File: src/rtl/pmem_write_buffer.sv
// Line-granular write-back buffer between L2 and physical memory: evictions are
// absorbed into a small FIFO and drained in the background; read misses bypass it.
module pmem_write_buffer #(
  parameter int DEPTH    = 2,
  parameter int s_offset = 5,
  parameter int s_line   = 256,
  localparam int PW      = $clog2(DEPTH),
  localparam int CW      = $clog2(DEPTH + 1)
) (
  input  logic              clk,
  input  logic              rst_n,
  input  logic              mem_read,
  input  logic              mem_write,
  input  logic [31:0]       mem_address,
  input  logic [s_line-1:0] mem_wdata,
  output logic [s_line-1:0] mem_rdata,
  output logic              mem_resp,
  output logic              pmem_read,
  output logic              pmem_write,
  output logic [31:0]       pmem_address,
  output logic [s_line-1:0] pmem_wdata,
  input  logic [s_line-1:0] pmem_rdata,
  input  logic              pmem_resp,
  output logic [CW-1:0]     o_dbg_count,
  output logic [1:0]        o_dbg_u_state,
  output logic              o_dbg_d_state
);

  localparam int LW = 32 - s_offset;
  localparam logic [31:0] LINE_MASK = ~((32'd1 << s_offset) - 32'd1);

  typedef enum logic [1:0] {U_IDLE, U_WAIT, U_RD, U_RESP} u_state_t;
  typedef enum logic {D_IDLE, D_WR} d_state_t;

  // Upstream (L2 side) and downstream (memory side) both follow one handshake:
  // a request is held high until the responder pulses resp for exactly one
  // cycle; data accompanying a request stays stable until that pulse.

  u_state_t          r_u_state;
  d_state_t          r_d_state;
  logic [LW-1:0]     r_line  [DEPTH];
  logic [s_line-1:0] r_data  [DEPTH];
  logic [DEPTH-1:0]  r_valid;
  logic [PW-1:0]     r_head;
  logic [PW-1:0]     r_tail;
  logic [CW-1:0]     r_count;

  logic              r_mem_resp;
  logic [s_line-1:0] r_mem_rdata;
  logic              r_pmem_read;
  logic              r_pmem_write;
  logic [31:0]       r_rd_addr;
  logic [31:0]       r_wr_addr;
  logic [s_line-1:0] r_pmem_wdata;

  logic [31:0]   w_line_addr;
  logic [LW-1:0] w_req_line;
  logic          w_hit;
  logic [PW-1:0] w_hit_idx;
  logic          w_u_idle;
  logic          w_head_busy;
  logic          w_coal;
  logic          w_enq;
  logic          w_rd_hit;
  logic          w_rd_miss;
  logic          w_deq;
  logic          w_drain_go;

  assign w_line_addr = mem_address & LINE_MASK;
  assign w_req_line  = mem_address[31:s_offset];

  // Line addresses in the buffer are unique, so at most one entry matches.
  always_comb begin
    w_hit     = 1'b0;
    w_hit_idx = '0;
    for (int i = 0; i < DEPTH; i++) begin
      if (r_valid[i] && (r_line[i] == w_req_line)) begin
        w_hit     = 1'b1;
        w_hit_idx = PW'(i);
      end
    end
  end

  assign w_u_idle    = (r_u_state == U_IDLE);
  assign w_head_busy = (r_d_state == D_WR) && w_hit && (w_hit_idx == r_head);
  assign w_coal      = w_u_idle && mem_write && w_hit && !w_head_busy;
  assign w_enq       = w_u_idle && mem_write && !w_hit && (r_count < CW'(DEPTH));
  assign w_rd_hit    = w_u_idle && mem_read && w_hit;
  assign w_rd_miss   = w_u_idle && mem_read && !w_hit;
  assign w_deq       = (r_d_state == D_WR) && pmem_resp;
  assign w_drain_go  = (r_d_state == D_IDLE) && (r_count != '0) &&
                       (r_u_state != U_WAIT) && (r_u_state != U_RD);

  always_ff @(posedge clk) begin
    if (w_enq) begin
      r_line[r_tail] <= w_req_line;
      r_data[r_tail] <= mem_wdata;
    end else if (w_coal) begin
      r_data[w_hit_idx] <= mem_wdata;
    end
  end

  // An enqueue never targets the head entry while a dequeue is possible,
  // so the two valid-bit updates below never collide.
  always_ff @(posedge clk or negedge rst_n) begin
    if (!rst_n) begin
      r_valid <= '0;
      r_head  <= '0;
      r_tail  <= '0;
      r_count <= '0;
    end else begin
      if (w_enq) begin
        r_valid[r_tail] <= 1'b1;
        r_tail          <= r_tail + 1'b1;
      end
      if (w_deq) begin
        r_valid[r_head] <= 1'b0;
        r_head          <= r_head + 1'b1;
      end
      case ({w_enq, w_deq})
        2'b10:   r_count <= r_count + 1'b1;
        2'b01:   r_count <= r_count - 1'b1;
        default: r_count <= r_count;
      endcase
    end
  end

  always_ff @(posedge clk or negedge rst_n) begin
    if (!rst_n) begin
      r_u_state   <= U_IDLE;
      r_mem_resp  <= 1'b0;
      r_mem_rdata <= '0;
      r_pmem_read <= 1'b0;
      r_rd_addr   <= '0;
    end else begin
      case (r_u_state)
        U_IDLE: begin
          if (w_coal || w_enq) begin
            r_u_state  <= U_RESP;
            r_mem_resp <= 1'b1;
          end else if (w_rd_hit) begin
            r_u_state   <= U_RESP;
            r_mem_resp  <= 1'b1;
            r_mem_rdata <= r_data[w_hit_idx];
          end else if (w_rd_miss) begin
            r_u_state <= U_WAIT;
            r_rd_addr <= w_line_addr;
          end
        end
        U_WAIT: begin
          // Let an in-flight drain write finish before taking the port.
          if (r_d_state == D_IDLE) begin
            r_u_state   <= U_RD;
            r_pmem_read <= 1'b1;
          end
        end
        U_RD: begin
          if (pmem_resp) begin
            r_u_state   <= U_RESP;
            r_pmem_read <= 1'b0;
            r_mem_rdata <= pmem_rdata;
            r_mem_resp  <= 1'b1;
          end
        end
        U_RESP: begin
          r_u_state  <= U_IDLE;
          r_mem_resp <= 1'b0;
        end
        default: r_u_state <= U_IDLE;
      endcase
    end
  end

  always_ff @(posedge clk or negedge rst_n) begin
    if (!rst_n) begin
      r_d_state    <= D_IDLE;
      r_pmem_write <= 1'b0;
      r_wr_addr    <= '0;
      r_pmem_wdata <= '0;
    end else begin
      case (r_d_state)
        D_IDLE: begin
          if (w_drain_go) begin
            r_d_state    <= D_WR;
            r_pmem_write <= 1'b1;
            r_wr_addr    <= {r_line[r_head], {s_offset{1'b0}}};
            // A coalesce into the head on this same edge must not be lost.
            r_pmem_wdata <= (w_coal && (w_hit_idx == r_head)) ? mem_wdata
                                                              : r_data[r_head];
          end
        end
        D_WR: begin
          if (pmem_resp) begin
            r_d_state    <= D_IDLE;
            r_pmem_write <= 1'b0;
          end
        end
        default: r_d_state <= D_IDLE;
      endcase
    end
  end

  assign mem_resp      = r_mem_resp;
  assign mem_rdata     = r_mem_rdata;
  assign pmem_read     = r_pmem_read;
  assign pmem_write    = r_pmem_write;
  assign pmem_address  = r_pmem_read ? r_rd_addr : r_wr_addr;
  assign pmem_wdata    = r_pmem_wdata;
  assign o_dbg_count   = r_count;
  assign o_dbg_u_state = r_u_state;
  assign o_dbg_d_state = r_d_state;

endmodule

File: config.mk
export PLATFORM = ihp-sg13g2
export DESIGN_NAME = pmem_write_buffer
export DESIGN_NICKNAME = d
export VERILOG_FILES = /design/src/rtl/pmem_write_buffer.sv
export SDC_FILE = /design/constraint.sdc
export NUM_CORES = 2
export LEC_CHECK = 0
export ABC_AREA = 1
export BUFFER_PORTS_ARGS = -buffer_cell sg13g2_buf_1
export CORE_MARGIN = 35
export CORE_UTILIZATION = 51
export CTS_CLUSTER_SIZE = 7
export DETAILED_ROUTE_END_ITERATION = 10
export HOLD_SLACK_MARGIN = 0.06
export PLACE_DENSITY = 0.85
export RECOVER_POWER = 50
export SLEW_MARGIN = 20
export SYNTH_ARGS = -nofsm -noshare
export SYNTH_HDL_FRONTEND = slang
export SYNTH_SLANG_ARGS = --single-unit
File: constraint.sdc
create_clock -name clk -period 5.2 [get_ports clk]
set_input_delay 1.04 -clock clk [delete_from_list [all_inputs] [get_ports clk]]
set_output_delay 1.04 -clock clk [all_outputs]
set_load 0.01 [all_outputs]
==> results.md <==
* Result of the run: finished with violations
* Maximum capacitance violations at 0
* Detailed-placement wirelength estimate at 270,200 um
* Wire length of the first global-routing pass at 480,600 um
* Area taken by multi-input logic gates at 44,020 sq um
* Class of the most critical setup path: input pin to flip-flop
* Well Taps at 0
* Static Leakage at 7.010 uW
* Arrival time at the worst endpoint at 4.63 ns
* Antenna cell count at 0
* Top cells by area in the synthesized netlist: sg13g2_dfrbpq_1, sg13g2_o21ai_1, sg13g2_nand2_1
* Fill cell instance count of the final layout at 11,820
* Synthesized area at 126,100 sq um
* Final total power at 48,590 uW
* Violations in the final reports: max-fanout violations
* Overall die height at 567.2 um
* First-pass DRT Iterations at 5
* Share of layout cells above drive strength 1 at 6.277%
* Total area of sequential cells at 68,630 sq um
* Residual DRC at 0
* Kind of end point of the critical path: flip-flop
* Postcts setup bufs at 0
* TritonCTS clock tree: done
* Average vias per placed instance at 6.095
* Number of primary I/O pins at 1,101
* Area of the die at 321,700 sq um
* Gpl congestion at 0.6447
* Number of antenna violations at the first check in global routing at 1
* Vias at 62,440
* Fin. max-slew vios at 0
* Peak Freq at 230.6 MHz
* Unrepaired setup endpoints after global routing: false
* Post-layout nets at 10,780
* Largest net degree at the start of global routing at 17
* Sequential area share after synthesis at 54.44%
* Max-fanout violation count at 1
* Critical path peak fanout at 8
* Overall track demand over capacity in global routing at 12.95%
* Synth Instances at 7,752
* Max_slew headroom at 48.78%
* TritonCTS Buffers at 250
* Number of distinct library cells after synthesis at 34
* Part of the cycle the worst path needs at 83.38%
* Flop and latch count out of synthesis at 1,401
* Area Overhead vs Synth at 18.41%
* Summed negative setup slack over all endpoints at 0 ns
* Critical-path cell list: buf_1 > inv_4 > nor2_1 > nor2_1 > nand3b_1 > nor2_1 > nand2_1 > nor2_1 > nand2_1 > nand4_1 > nand2_2 > nand3_1 > buf_8 > buf_1 > buf_1 > buf_1 > o21ai_1
* Slowest CP cell: sg13g2_nand3_1
* Most area-hungry cell type in the Yosys netlist: sg13g2_dfrbpq_1
* Worst hold path class: flip-flop to flip-flop
* Clock input transition at the sequential cells of the worst setup and hold paths at 0.02 ns
* Data required, critical path at 5.49 ns
* Worst clock skew at 0.02110 ns
* Power Density at 325.5 nW/um^2
* Buffers from clock root to sink, at most at 4
* Vias in the first global route at 60,240
* Yosys warning count at 1
* Die W at 567.2 um
* Final hold vios at 0
* Count of buffers from port buffering at 1,090
* Kind of start point of the critical path: input pin
* Max VDD drop at 5.133 mV
* Root buf cell: sg13g2_buf_16
* Minimum clock period at 4.336 ns
* Sink Count at 1,401
* Detail-routed net length per standard cell at 32.91 um
* Top flip-flop cell by instance count after synthesis: sg13g2_dfrbpq_1
* Core outline area at 244,100 sq um
* Delay of the slowest cell on the worst path at 1.04 ns
* H-tree depth at 5
* Routed wire length at 337,100 um
* Skew-Pair Late Insertion Delay at 0.45 ns
* Synth top cells by count: sg13g2_o21ai_1, sg13g2_dfrbpq_1, sg13g2_nand2_1, sg13g2_nor2_1, sg13g2_inv_1
* Fraction of post-synthesis cell area in the top cell type by area at 54.44%
* Post_cts resized at 0
* Library cell with the highest instance count after synthesis: sg13g2_o21ai_1
* Final number of setup-violating endpoints at 0
* Gr ovfl total at 0
* Worst-margin pin slew at 1.284 ns
* Utilization after layout at 61.15%
* Drt first-iter violations at 4,759
* CTS Hold Buffers Added at 0
* Starting density of the core at 51.64%
* Syn avg cell area at 16.26 sq um
* Placement Rows at 130
* Remaining antenna violation count at 0
==> through the flow <==
stage	area, sq um	hold WS [ns]	cells	worst slack [ns]
floorplan	132100	0.2666	8577	2.651
CTS	149300	0.2885	10240	1.008
detailed placement	137500	0.2809	9983	0.5112
global route	149300	0.2997	10240	0.3664
global placement	137500	0.2767	9983	0.5824
finish	149300	0.2847	10240	0.8643
==> cell families (layout without fill, tap and decap cells) <==
kind of cell              after synthesis  count (layout)  share of synthesized area (%)
xor gates and xnor gates               25              25                         0.2878
muxes                                 152             152                          2.187
and+or+nand+nor                      2507            2507                          15.17
AOI/OAI and AO/OA                    2338            2338                          17.27
DFF                                  1401            1401                          54.44
other                                   2             827                        0.01151
buffers and inverters                1327            2994                          10.63
==> critical path, delay by kind of cell <==
family,cells,cell delay (ns)
buffers and inverters,6,0.91
and+or+nand+nor,10,2.55
AOI/OAI and AO/OA,1,0.12
==> layout by cell type, fill, tap and decap left out, drive strengths merged, types with 2 or more instances in the layout <==
master,count
buf,2258
o21ai,1554
dfrbpq,1401
nand2,1320
nor2,1143
tiehi,822
a21oi,778
inv,736
mux2,152
xnor2,20
nand3,16
nor3,8
nand3b,6
xor2,5
a22oi,5
tielo,5
nor2b,5
nand4,3
nor4,3
and2,2
==> worst paths after layout <==
| path | end | start | slack, ns | cells past startpoint |
|---|---|---|---|---|
| setup / recovery | r_data[0][69] | mem_address[24] | 0.86 | 17 |
| hold / removal | flip-flop | flip-flop | 0.28 | 2 |
| setup reg to reg | r_data[0][69] | r_line[1][12] | 1.38 | 15 |
| hold reg to reg | flip-flop | flip-flop | 0.28 | 2 |
| max in group asynchronous | asynchronous set/reset pin | rst_n | 2.46 | 7 |
| min in group asynchronous | asynchronous set/reset pin | rst_n | 1.29 | 2 |
==> layer usage <==
metal	up-vias	GRT usage [%]	wire length [um]
Metal5	-	0.01569	623
Metal4	65	0.7866	20000
Metal3	2645	21.57	155800
Metal2	29410	30.25	160700
Metal1	30320	-	-
==> report_power, final <==
group | switching [uW] | total [uW] | internal, uW
Combinational | 9350 | 14100 | 4730
Sequential | 1880 | 23800 | 21900
Clock | 3490 | 10800 | 7260
Total | 14700 | 48600 | 33900
==> final cells by class <==
cell class                 instances  area share (%)
tie                              827           4.020
timing repair buffer            1998           9.894
clock buffer                     260           7.900
sequential                      1401           45.97
clock inverter                     1        0.003646
multi-input combinational       5022           29.48
inverter                         735           2.725
Note: power is estimated with default switching activity, not from simulation.
